**src/rtl/gates_pkg.sv**
```systemverilog
// Shared definitions for the two-input gates block and its self-test sequencer:
// FSM states, response bit positions and the golden truth table.
package gates_pkg;

   typedef enum logic [1:0] {
      IDLE,
      SETTLE,
      CHECK,
      DONE
   } state_t;

   localparam int Y_AND  = 0;
   localparam int Y_OR   = 1;
   localparam int Y_NAND = 2;
   localparam int Y_NOR  = 3;
   localparam int Y_XOR  = 4;
   localparam int Y_XNOR = 5;

   function automatic logic [5:0] gates_expected(input logic a, input logic b);
      logic [5:0] e;
      e         = '0;
      e[Y_AND]  = a & b;
      e[Y_OR]   = a | b;
      e[Y_NAND] = ~(a & b);
      e[Y_NOR]  = ~(a | b);
      e[Y_XOR]  = a ^ b;
      e[Y_XNOR] = ~(a ^ b);
      return e;
   endfunction

endpackage

```
**src/rtl/gates_bist.sv**
```systemverilog
// Self-test sequencer for the gates block: sweeps {a,b} through all four vectors,
// lets each settle, checks y against the golden table and reports pass/fail.
module gates_bist
   import gates_pkg::*;
#(
   parameter int SETTLE_CYCLES = 2,
   parameter int PASSES        = 1,
   parameter int ERR_W         = 8
) (
   input  logic             clk,
   input  logic             rst,
   input  logic             start,
   output logic             a,
   output logic             b,
   input  logic [5:0]       y,
   output logic             busy,
   output logic             done,
   output logic             pass,
   output logic [ERR_W-1:0] err_cnt,
   output logic [1:0]       first_fail_vec,
   output logic [5:0]       first_fail_mask
);

   localparam int CNT_W  = (SETTLE_CYCLES > 1) ? $clog2(SETTLE_CYCLES) : 1;
   localparam int PASS_W = (PASSES > 1) ? $clog2(PASSES) : 1;
   localparam logic [CNT_W-1:0]  CNT_LAST  = CNT_W'(SETTLE_CYCLES - 1);
   localparam logic [PASS_W-1:0] PASS_LAST = PASS_W'(PASSES - 1);
   localparam logic [ERR_W-1:0]  ERR_MAX   = '1;

   state_t            state_q, state_d;
   logic              start_seen;
   logic [1:0]        vec;
   logic [CNT_W-1:0]  cnt;
   logic [PASS_W-1:0] pass_idx;
   logic [5:0]        mismatch_mask;
   logic              mismatch;
   logic              last_vec;

   assign mismatch_mask = y ^ gates_expected(vec[1], vec[0]);
   assign mismatch      = |mismatch_mask;
   assign last_vec      = (vec == 2'd3) && (pass_idx == PASS_LAST);

   assign a    = vec[1];
   assign b    = vec[0];
   assign busy = (state_q != IDLE);
   assign done = (state_q == DONE);

   // NOTE: default assignment first keeps this combinational block latch-free.
   always_comb begin
      state_d = state_q;
      case (state_q)
         IDLE:    if (start_seen) state_d = SETTLE;
         SETTLE:  if (cnt == CNT_LAST) state_d = CHECK;
         CHECK:   state_d = last_vec ? DONE : SETTLE;
         DONE:    state_d = IDLE;
         default: state_d = IDLE;
      endcase
   end

   // NOTE: sequential state uses <= so every register updates from pre-edge values.
   always_ff @(posedge clk or posedge rst) begin
      if (rst) state_q <= IDLE;
      else     state_q <= state_d;
   end

   always_ff @(posedge clk or posedge rst) begin
      if (rst) begin
         start_seen      <= 1'b0;
         vec             <= '0;
         cnt             <= '0;
         pass_idx        <= '0;
         pass            <= 1'b0;
         err_cnt         <= '0;
         first_fail_vec  <= '0;
         first_fail_mask <= '0;
      end else begin
         // Gated so a start seen while busy (DONE included) is never remembered.
         start_seen <= start && (state_q == IDLE);
         case (state_q)
            IDLE: begin
               if (start_seen) begin
                  vec             <= '0;
                  cnt             <= '0;
                  pass_idx        <= '0;
                  pass            <= 1'b0;
                  err_cnt         <= '0;
                  first_fail_vec  <= '0;
                  first_fail_mask <= '0;
               end
            end
            SETTLE: begin
               if (cnt != CNT_LAST) cnt <= cnt + 1'b1;
            end
            CHECK: begin
               if (mismatch) begin
                  if (err_cnt != ERR_MAX) err_cnt <= err_cnt + 1'b1;
                  if (err_cnt == '0) begin
                     first_fail_vec  <= vec;
                     first_fail_mask <= mismatch_mask;
                  end
               end
               if (last_vec) begin
                  pass <= (err_cnt == '0) && !mismatch;
               end else begin
                  vec <= vec + 2'd1;
                  cnt <= '0;
                  if (vec == 2'd3) pass_idx <= pass_idx + 1'b1;
               end
            end
            default: ;
         endcase
      end
   end

endmodule

```
**config.mk**
```make
export PLATFORM = ihp-sg13g2
export DESIGN_NAME = gates_bist
export DESIGN_NICKNAME = d
export VERILOG_FILES = /design/src/rtl/gates_pkg.sv /design/src/rtl/gates_bist.sv
export SDC_FILE = /design/constraint.sdc
export NUM_CORES = 1
export LEC_CHECK = 0
export BUFFER_PORTS_ARGS = -buffer_cell sg13g2_buf_2
export CAP_MARGIN = 10
export CORE_MARGIN = 30
export CORE_UTILIZATION = 24
export CTS_CLUSTER_DIAMETER = 150
export DETAILED_ROUTE_END_ITERATION = 8
export HOLD_SLACK_MARGIN = 0.03
export SYNTH_ARGS = -nofsm -noshare
export SYNTH_HDL_FRONTEND = slang
export SYNTH_SLANG_ARGS = --single-unit
```
**constraint.sdc**
```tcl
create_clock -name clk -period 2.1 [get_ports clk]
set_input_delay 0.315 -clock clk [delete_from_list [all_inputs] [get_ports clk]]
set_output_delay 0.315 -clock clk [all_outputs]
set_load 0.02 [all_outputs]
```
=== After elaboration in Yosys (flattened, before gate mapping) ===
Cells that the tools add are included.

* Input port bits: 9
* Output and inout port bits: 21
* Register bits: 24
* Word-level logic and storage cells: 78

* Equality and inequality tests: 13
* Add/subtract/negate cells: 4
* Reductions and logical operators: 17
* Mux-type cells: 27
* Bitwise gates (word level): 8

{| class="wikitable"
|+ Operators by type and width
! operator !! count
|-
| $mux W8 || 3
|-
| $mux W6 || 3
|-
| $ne A2 B2 Y1 const B || 8
|-
| $pmux W8 S2 || 1
|-
| $mux W2 || 7
|-
| $pmux W6 S2 || 1
|-
| $reduce_and A4 Y1 || 3
|-
| $reduce_and A3 Y1 || 3
|-
| $add A8 B1 Y8 const B || 1
|-
| $logic_not A8 Y1 || 1
|-
| $ne A8 B8 Y1 const B || 1
|-
| $pmux W2 S2 || 2
|-
| $pmux W2 S4 || 1
|-
| $eq A2 B2 Y1 const B || 3
|-
| $mux W1 || 6
|-
| $reduce_or A6 Y1 || 1
|-
| $xor A6 B6 Y6 || 1
|-
| $not A1 Y1 || 4
|-
| $pmux W1 S2 || 2
|-
| $reduce_bool A2 Y1 || 2
|-
| $logic_and A1 B1 Y1 || 3
|-
| $pmux W1 S3 || 1
|-
| $reduce_bool A3 Y1 || 1
|-
| $add A1 B1 Y1 const B || 2
|-
| 8 further kinds || 8
|}

=== Longest topological paths before layout ===
Gate-level depths: netlist (run 1).

* Depth after elaboration: 8
* Gate-level depth with buffers: 8
* Depth with buffers taken out: 6

=== Least setup slack after synthesis (run 1) ===
OpenSTA, ideal clock, no wires.

* Kind: reg2reg
* From: register err_cnt[1]
* To: register err_cnt[1]
* Required time: 1.979 ns
* Cell stages (with the launch flop): 8
* Setup slack: 0.892 ns
* Arrival: 1.087 ns
* Period minus slack after synthesis: 1.208 ns
* Cells stage by stage: dfrbpq_1 -> and4_1 -> nand3_1 -> o21ai_1 -> buf_4 -> or2_2 -> nor4_1 -> or3_1

* Cells in the longest elaborated chain, start to end: 4

{| class="wikitable"
|+ RTL lines
! item !! line !! text
|-
| start, declared || gates_bist.sv:19 || <nowiki>output logic [ERR_W-1:0] err_cnt,</nowiki>
|-
| start signal, assigned || gates_bist.sv:96 || <nowiki>if (err_cnt != ERR_MAX) err_cnt <= err_cnt + 1'b1;</nowiki>
|-
| $add A8 B1 Y8 || gates_bist.sv:96 ||
|-
| $mux W8 || gates_bist.sv:96 ||
|-
| $mux W8 || gates_bist.sv:95 || <nowiki>if (mismatch) begin</nowiki>
|-
| $pmux W8 S2 || gates_bist.sv:79 || <nowiki>case (state_q)</nowiki>
|}

Several ways; a longest one is shown, not always the timed one. The select of a mux whose other input is x is not followed.
A chain may end at the register's enable or synchronous reset.

=== Final worst setup path (run 1) ===
* From: register vec[1]
* To: register err_cnt[4]

* Cells in the longest elaborated chain, start to end: 6

{| class="wikitable"
|+ RTL lines
! item !! line !! text
|-
| start, declared || gates_bist.sv:32 || <nowiki>logic [1:0] vec;</nowiki>
|-
| start signal, assigned || gates_bist.sv:105 || <nowiki>vec <= vec + 2'd1;</nowiki>
|-
| $and A1 B1 Y1, or another cell as far along || gates_pkg.sv:22, gates_pkg.sv:24 ||
|-
| $not A1 Y1, on equally long branches || gates_pkg.sv:24, gates_pkg.sv:25, gates_pkg.sv:27 ||
|-
| $xor A6 B6 Y6 * || gates_bist.sv:39 || <nowiki>assign mismatch_mask = y ^ gates_expected(vec[1], vec[0]);</nowiki>
|-
| $reduce_or A6 Y1 * || gates_bist.sv:40 || <nowiki>assign mismatch = |mismatch_mask;</nowiki>
|-
| $ne A2 B2 Y1 (no line) * || n/a ||
|-
| $reduce_and A4 Y1 (no line) * || n/a ||
|}

Every way passes the cells marked *; elsewhere a longest branch is shown, timed or not.

==> metrics.txt, run 1 <==
Iteration-0 DRC Markers 45; endpoint kind of the worst setup timing path flip-flop; kind of start point of the critical path flip-flop; number of setup buffers added after CTS 0; fraction of layout instances using a drive strength above 1 19.50%; final total negative setup slack 0 ps; Initial DRT Pass Iterations 4; transition at the pin with the smallest max-transition slack 342.3 ps; worst path required time 2180 ps; die extent in y 164.1 µm; post-layout utilization of the core 27.55%; number of warnings reported in the yosys synthesis log 1; time the final worst path needs with I/O delays and setup 1464 ps; type of the worst min-delay path input port to flip-flop; fill cell total of the finished layout 736; final worst-path cycle share 69.72%; Top-Level Pins 30; final HPWL from detailed placement 4212 µm; total congestion overflow after global routing 0; signal arrival time at the worst endpoint 1540 ps; Yosys top cell by area dfrbpq_1; proportion of power drawn by combinational gates 35.6%; P per Cell Area 594.7 mW/mm²; antenna violations before repair 0; pin count of the biggest net entering global routing 9; unrepaired setup endpoints after global routing no; area fraction of the dominant cell type after synthesis 45.22%; effective utilization at floorplan 24.57%; antenna diode count 0; gate count after technology mapping 164; number of vias per cell after detailed routing 6.000; Die Width 164.1 µm; root buffer cell buf_4; netlist area before placement 0.002600 mm²; register area share after synthesis 45.22%; CTS clk-pin slew, worst paths 50 ps; count of buffers from port buffering 29; TritonCTS clock tree built; final routed DRC violation total 0; net count after synthesis 173; cell internal power dissipation 0.001182 W; post-route worst hold slack 268.4 ps; Max Buffers Root-to-Sink 2; # resized after CTS 0; Skew-Pair Late Insertion Delay 190 ps; most numerous cell types in the synthesized netlist dfrbpq_1 (24), o21ai_1 (19), nand2_1 (12), nor2b_1 (12), nand3_1 (11); number of max-fanout violations in the final report 0; Max IR drop VDD 0.003022 V; top cells by area, synth dfrbpq_1 (45%), o21ai_1 (6.6%), mux2_1 (6.3%); growth of design area from synthesis to finish 12.14%; cell with the most instances after synthesis dfrbpq_1; top achievable clock speed 683.0 MHz; leading register cell type out of synthesis dfrbpq_1; Total Routed Length 5284 µm; run status completed; wire length of the first global-routing pass 8150 µm; total of hold buffers inserted after clock tree synthesis 0; maximum level of the CTS H-tree 2; Leakage 489.5 nW; FP Rows 27; total area of multi-input combinational cells 0.001272 mm²; core box area 0.01058 mm²; final hold violation count 0; Crit Path Class flip-flop to flip-flop; relative slew slack 86.35%; number of pins with negative max-slew slack in the final report 0; Final setup viols 0; max-cap viol count 0; number of buffers added by the clock tree synthesis step 5; Post-Syn Area per Cell 15.85 µm²; highest net fanout along the worst path 8; Die ar. 0.02692 mm²; count of state elements after synthesis 24; well tap count 0; via count of the first global-routing pass 1288; setup skew after layout 3.020 ps; P_sw 0.0005511 W; sinks on the clock net 24; via count of the routed design 1200; number of unique standard cell types used by synthesis 31; routed length per placed instance 26.42 µm; share of total power in sequential cells 53.5%; post-route antenna net violation count 0; net count of the finished layout 211; switching power as a share of total power 31.78%; RePlAce Congestion 0.5014; share of total power in the clock network 10.9%; footprint of the flip-flops and latches 0.001176 mm²; total routing usage reported by global routing 2.759%
[state kept, by name, summed over array words and instances (netlist names)]
register / flops
cnt: 1
err_cnt: 8
first_fail_mask: 6
first_fail_vec: 2
pass: 1
pass_idx: 1
start_seen: 1
state_q: 2
vec: 2
[area by class of cell]
type                            instances  share of cell area [%]
Inverter                               10                   2.054
Sequential cell                        24                   40.32
Multi-Input combinational cell        122                   43.62
Timing Repair Buffer                   39                   11.51
Clock buffer                            5                   2.489
[final timing paths]
kind | from | end | slack, ps | cells after the start
worst max-delay path | vec[1] | err_cnt[4] | 640 | 8
max in group asynchronous | rst | cnt | 1160 | 4
min in group asynchronous | rst | err_cnt[3] | 380 | 2
worst max register to register | vec[1] | err_cnt[4] | 640 | 8
worst min register to register | pass_idx | pass_idx | 310 | 1
worst min-delay path | start | start_seen | 270 | 3
[worst max-delay path, stage by stage (launching register included)]
cell and delay (ps):
dfrbpq_1 260, buf_1 200, nor2b_1 140, mux2_1 110, a22oi_1 90, a21oi_2 160
buf_1 190, or4_1 130, nand3_1 70
[power by group through the flow]
stage / combinational (W) / sequential (W) / clock [W]
floorplan: 0.000415 / 0.000967 / 0
global placement: 0.000622 / 0.000933 / 0
detailed placement: 0.000629 / 0.000936 / 0
CTS: 0.000631 / 0.000928 / 0.000193
global route: 0.000688 / 0.000945 / 0.000214
finish: 0.000618 / 0.000927 / 0.000189
[through the flow]
step,total power [W],cell area [µm²],cells,setup WS (ps)
2_1_floorplan,0.001382,2600,164,892.0
4_1_cts,0.001752,2916,200,631.6
3_5_place_dp,0.001565,2843,195,651.6
5_1_grt,0.001847,2916,200,511.1
6_report,0.001734,2916,200,635.9
3_3_place_gp,0.001556,2843,195,674.8
[cells in the final DEF, fill, tap and decap left out, drive strengths merged]
cell type / netlist / final
dfrbpq: 24 / 24
xnor2: 8 / 8
or2: 5 / 5
mux2: 9 / 9
nor2: 8 / 8
and4: 1 / 1
nand2: 12 / 12
or4: 4 / 4
nand3: 11 / 11
nor3: 5 / 5
nand3b: 3 / 3
or3: 1 / 1
a21oi: 7 / 7
nand2b: 2 / 2
and3: 1 / 1
o21ai: 19 / 19
a21o: 1 / 1
and2: 6 / 6
nand4: 2 / 2
buf: 8 / 44
inv: 10 / 10
nor2b: 12 / 12
nor4: 3 / 3
a22oi: 2 / 2
[logic make-up (layout without fill, tap and decap cells)]
logic type / count (synthesis) / count (layout) / share of synthesized area, %
buffers and inverters: 18 / 54 / 5.862
AOI/OAI and AO/OA: 29 / 29 / 10.67
muxes: 9 / 9 / 6.281
DFF: 24 / 24 / 45.22
xor gates and xnor gates: 8 / 8 / 4.466
and+or+nand+nor: 76 / 76 / 27.50
[layer usage]
metal	track usage, %	part of all wire (%)	routed length, µm
Metal2	6.093	49	2575
Metal3	5.034	51	2672
Metal4	0	0.68	36
Metal5	0	0	0
(Power assumes the default switching activity.)
==> run 2: changes to the inputs <==
==> constraint.sdc (replaced) <==
create_clock -name clk -period 1.4 [get_ports clk]
set_input_delay 0.21 -clock clk [delete_from_list [all_inputs] [get_ports clk]]
set_output_delay 0.21 -clock clk [all_outputs]
set_load 0.02 [all_outputs]
==> metrics.txt, run 2 (same netlist as run 1, synthesis figures left out) <==
run status completed; fraction of layout instances using a drive strength above 1 19.81%; design area 0.002970 mm²; Die Width 164.1 µm; Iteration-0 DRC Markers 74; Critical Path, Cell by Cell buf_1 -> inv_1 -> nor3_1 -> o21ai_1 -> a21o_2 -> nand2b_2 -> mux2_1; sinks on the clock net 24; transition at the pin with the smallest max-transition slack 353.1 ps; wire length of the first global-routing pass 8107 µm; final total negative setup slack 0 ps; cell area after placement 0.002896 mm²; die extent in y 164.1 µm; kind of start point of the critical path flip-flop; net count of the finished layout 218; largest registers in the final layout err_cnt: 8 flops, first_fail_mask: 6 flops; Crit Path Class flip-flop to flip-flop; RePlAce Congestion 0.4953; root buffer cell buf_4; time the final worst path needs with I/O delays and setup 1276 ps; Top-Level Pins 30; max-cap viol count 0; Largest register FFs 8; cell count along the critical path 7; FP Rows 27; reg-to-reg critical path endpoint first_fail_mask[0]; number of vias per cell after detailed routing 5.942; core box area 0.01058 mm²; final HPWL from detailed placement 4357 µm; pin count of the biggest net entering global routing 9; post-route Metal2 wirelength 2561 µm; FF-to-FF path depth 7; CTS clk-pin slew, worst paths 50 ps; busiest metal layer after global routing Metal2; Initial DRT Pass Iterations 4; Max IR drop VDD 0.008793 V; unrepaired setup endpoints after global routing no; final routed DRC violation total 0; number of buffers added by the clock tree synthesis step 5; post-route worst hold slack 162.6 ps; total power consumption of the routed design 0.002631 W; well tap count 0; post-layout utilization of the core 28.07%; number of max-fanout violations in the final report 0; most frequent cells in the layout buf_2 (31), dfrbpq_1 (24), o21ai_1 (19); CP endpoint first_fail_mask[0]; antenna violations before repair 0; slowest library cell on the worst path dfrbpq_1; total routing usage reported by global routing 2.725%; Max Buffers Root-to-Sink 2; effective utilization at floorplan 24.57%; register with the most flip-flops err_cnt; most common library cell in the layout ignoring fill and taps buf_2; number of setup buffers added after CTS 0; endpoint kind of the worst setup timing path flip-flop; final hold violation count 0; # resized after CTS 0; Skew-Pair Late Insertion Delay 190 ps; via count of the first global-routing pass 1284; highest net fanout along the worst path 8; Total Routed Length 5293 µm; Crit path largest cell delay 260 ps; via count of the routed design 1230; Leakage 486.8 nW; antenna diode count 0; fraction of Metal4 tracks used by global routing 0%; Metal3 layer wire length in the routed design 2659 µm; relative slew slack 85.92%; Die ar. 0.02692 mm²; worst path required time 1480 ps; startpoint of the worst-slack reg-to-reg timing path vec[1]; GR Layer Usage Metal3 5.073%; number of pins with negative max-slew slack in the final report 0; top achievable clock speed 783.5 MHz; TritonCTS clock tree built; final worst-path cycle share 91.17%; buffering stage count on the worst path with inverters included 2; maximum level of the CTS H-tree 2; cell class contributing the biggest share of worst-path delay compound AO/OA/AOI/OAI gates; Metal2 usage in global routing 5.890%; Metal4 Routed Length 52 µm; signal arrival time at the worst endpoint 1350 ps; growth of design area from synthesis to finish 14.24%; routed length per placed instance 25.57 µm; type of the worst min-delay path input port to flip-flop; setup skew after layout 4.408 ps; P per Cell Area 885.8 mW/mm²; count of buffers from port buffering 29; R2R Setup Slk 120 ps; post-route antenna net violation count 0; total congestion overflow after global routing 0; total of hold buffers inserted after clock tree synthesis 0; Final setup viols 0; origin of the worst setup path vec[1]
-- run 2: changes by cell type in the layout (fill, tap and decap cells not counted), sizes merged --
cell  before  now
buf       44   51
-- run 2: worst min-delay path, cell delays in order --
cell    delay (ps)
buf_2           60
inv_1           30
nor2_1          30
-- run 2: per-layer routing --
layer / up-vias / part of all wire (%)
Metal4: 2 / 0.98
Metal5: - / 0.36
Metal3: 15 / 50
Metal2: 545 / 48
Metal1: 668 / -
-- run 2: metrics by stage --
stage | setup slack, ps | instances
6_report | 123.7 | 207
2_1_floorplan | 192.0 | 164
3_5_place_dp | 124.7 | 202
3_3_place_gp | 140.4 | 202
4_1_cts | 130.0 | 207
5_1_grt | 28.18 | 207
-- run 2: cell type report --
type	count	area, µm²
Sequential cell	24	1176
Timing Repair Buffer	46	390.1
Inverter	10	59.88
Multi-Input combinational cell	122	1272
Clock buffer	5	72.58
Fill cell	726	7611
-- run 2: how the worst min path moves through the flow --
stage,to,startpoint,slack (ps),depth (start not counted)
global route,start_seen,start,160,3
CTS,start_seen,start,150,3
floorplan,pass_idx,pass_idx,280,1
global placement,pass_idx,pass_idx,300,1
detailed placement,pass_idx,pass_idx,300,1
finish,start_seen,start,160,3
-- run 2: power breakdown --
group	switching, W	internal, W	total [W]
clock	0.000150	0.000132	0.000282
combinational	0.000540	0.000426	0.000966
sequential	0.000143	0.00124	0.00138
total	0.000833	0.00180	0.00263
==> run 3: changes to the inputs <==
--- a/config.mk
+++ b/config.mk
@@ -11,6 +11,7 @@
 export CORE_UTILIZATION = 24
 export CTS_CLUSTER_DIAMETER = 150
 export DETAILED_ROUTE_END_ITERATION = 8
+export GPL_TIMING_DRIVEN = 0
 export HOLD_SLACK_MARGIN = 0.03
 export SYNTH_ARGS = -nofsm -noshare
 export SYNTH_HDL_FRONTEND = slang
==> metrics.txt, run 3 (same netlist as run 1, synthesis figures left out) <==
endpoint kind of the worst setup timing path flip-flop; cell count along the critical path 10; antenna violations before repair 0; root buffer cell buf_4; final hold violation count 0; count of buffers from port buffering 29; type of the worst min-delay path input port to flip-flop; slowest library cell on the worst path dfrbpq_2; buffering stage count on the worst path with inverters included 5; FP Rows 27; sinks on the clock net 24; fraction of layout instances using a drive strength above 1 24.53%; top achievable clock speed 743.6 MHz; final HPWL from detailed placement 4320 µm; max-cap viol count 0; cell class contributing the biggest share of worst-path delay buffers and inverters; via count of the routed design 1280; relative slew slack 87.06%; highest metal layer with signal wires Metal4; total area of multi-input combinational cells 0.001286 mm²; Critical Path, Cell by Cell buf_4 -> buf_4 -> inv_1 -> nor3_1 -> o21ai_1 -> buf_1 -> a21o_2 -> nand2b_2 -> buf_8 -> mux2_1; via count of the first global-routing pass 1282; P per Cell Area 876.8 mW/mm²; number of vias per cell after detailed routing 6.038; number of pins with negative max-slew slack in the final report 0; Max Buffers Root-to-Sink 2; run status completed; Total Routed Length 5513 µm; Metal4 Routed Length 108 µm; total of hold buffers inserted after clock tree synthesis 0; # placed instances 204; setup skew after layout 2.719 ps; Skew-Pair Late Insertion Delay 190 ps; post-route antenna net violation count 0; effective utilization at floorplan 24.57%; worst path required time 1480 ps; Die ar. 0.02692 mm²; number of max-fanout violations in the final report 0; register with the most flip-flops err_cnt; TritonCTS clock tree built; Top-Level Pins 30; highest net fanout along the worst path 8; most common library cell in the layout ignoring fill and taps buf_2; post-route worst hold slack 165.4 ps; final routed DRC violation total 0; die extent in y 164.1 µm; startpoint of the lowest-slack hold path start; most frequent cells in the layout buf_2 (34), dfrbpq_1 (23), o21ai_1 (19); CP endpoint first_fail_mask[4]; reg-to-reg critical path endpoint first_fail_mask[4]; Iteration-0 DRC Markers 44; footprint of the flip-flops and latches 0.001178 mm²; wire length of the first global-routing pass 8258 µm; CTS clk-pin slew, worst paths 40 ps; time the final worst path needs with I/O delays and setup 1345 ps; startpoint of the worst-slack reg-to-reg timing path vec[1]; final worst-path cycle share 96.06%; number of buffers added by the clock tree synthesis step 5; post-route insts no fill 212; RePlAce Congestion 0.5030; R2R Setup Slk 60 ps; largest registers in the final layout err_cnt: 8 flops, first_fail_mask: 6 flops; growth of design area from synthesis to finish 18.21%; pin count of the biggest net entering global routing 9; most frequent cell on the critical path buf_4; Initial DRT Pass Iterations 4; Leakage 479.1 nW; Largest register FFs 8; Final setup viols 0; Crit path largest cell delay 220 ps; core box area 0.01058 mm²; kind of start point of the critical path flip-flop; Crit Path Class flip-flop to flip-flop; routed length per placed instance 26.00 µm; Die Width 164.1 µm; signal arrival time at the worst endpoint 1420 ps; antenna diode count 0; origin of the worst setup path vec[1]; Metal3 layer wire length in the routed design 2758 µm; Max IR drop VDD 0.006761 V; maximum level of the CTS H-tree 2; net count of the finished layout 223; FF-to-FF path depth 10; total routing usage reported by global routing 2.807%; total congestion overflow after global routing 0; fill cell total of the finished layout 737; post-route Metal2 wirelength 2647 µm; transition at the pin with the smallest max-transition slack 324.4 ps; well tap count 0
[run 3: cell types whose count changed in the layout (fill, tap and decap cells not counted), sizes merged]
cell | previous run | this run
buf | 51 | 56
[run 3: per-stage QoR]
step | power (W) | area [µm²] | TNS [ps] | utilization (%) | setup slack [ps]
floorplan | 0.002073 | 2600 | 0 | - | 192.0
global placement | 0.002373 | 2863 | 0 | 27.06 | 137.5
detailed placement | 0.002430 | 2943 | -709.2 | 27.81 | -142.7
CTS | 0.002717 | 3021 | 0 | 28.55 | 5.467
global route | 0.002861 | 3074 | -0.6108 | 29.05 | -0.6108
finish | 0.002695 | 3074 | 0 | 29.05 | 55.10
[run 3: worst min path at each step]
stage	cells past startpoint	end
final	3	start_seen
after global routing	3	start_seen
after CTS	3	start_seen
after detailed placement	1	pass_idx
after global placement	1	pass_idx
after floorplan	1	pass_idx
[run 3: area by class of cell]
class	instances	share of cell area, %
buffer	8	3.011
multi-input combinational	122	41.85
clock buffer	5	2.361
timing repair buffer	43	12.51
inverter	10	1.948
sequential	24	38.31
[run 3: metal layers]
| metal | vias to the layer above | GRT usage [%] |
|---|---|---|
| Metal1 | 685 | - |
| Metal2 | 572 | 6.178 |
| Metal3 | 23 | 5.139 |
| Metal4 | 0 | 0 |
| Metal5 | - | 0 |
[run 3: tightest hold or removal path, cell delays in order]
cell    delay (ps)
buf_2           60
inv_1           30
nor2_1          30
[run 3: power by group]
part / switching (W) / internal (W)
registers: 0.000135 / 0.00124
logic: 0.000567 / 0.000476
clock network: 0.000143 / 0.000132
[run 3: repair_timing]
item | CTS | global route
setup endpoints to repair | 13 | 14
setup buffers | 0 | 3
cloned | 0 | 0
pin swaps | 0 | 3
gates resized for setup | 3 | 6
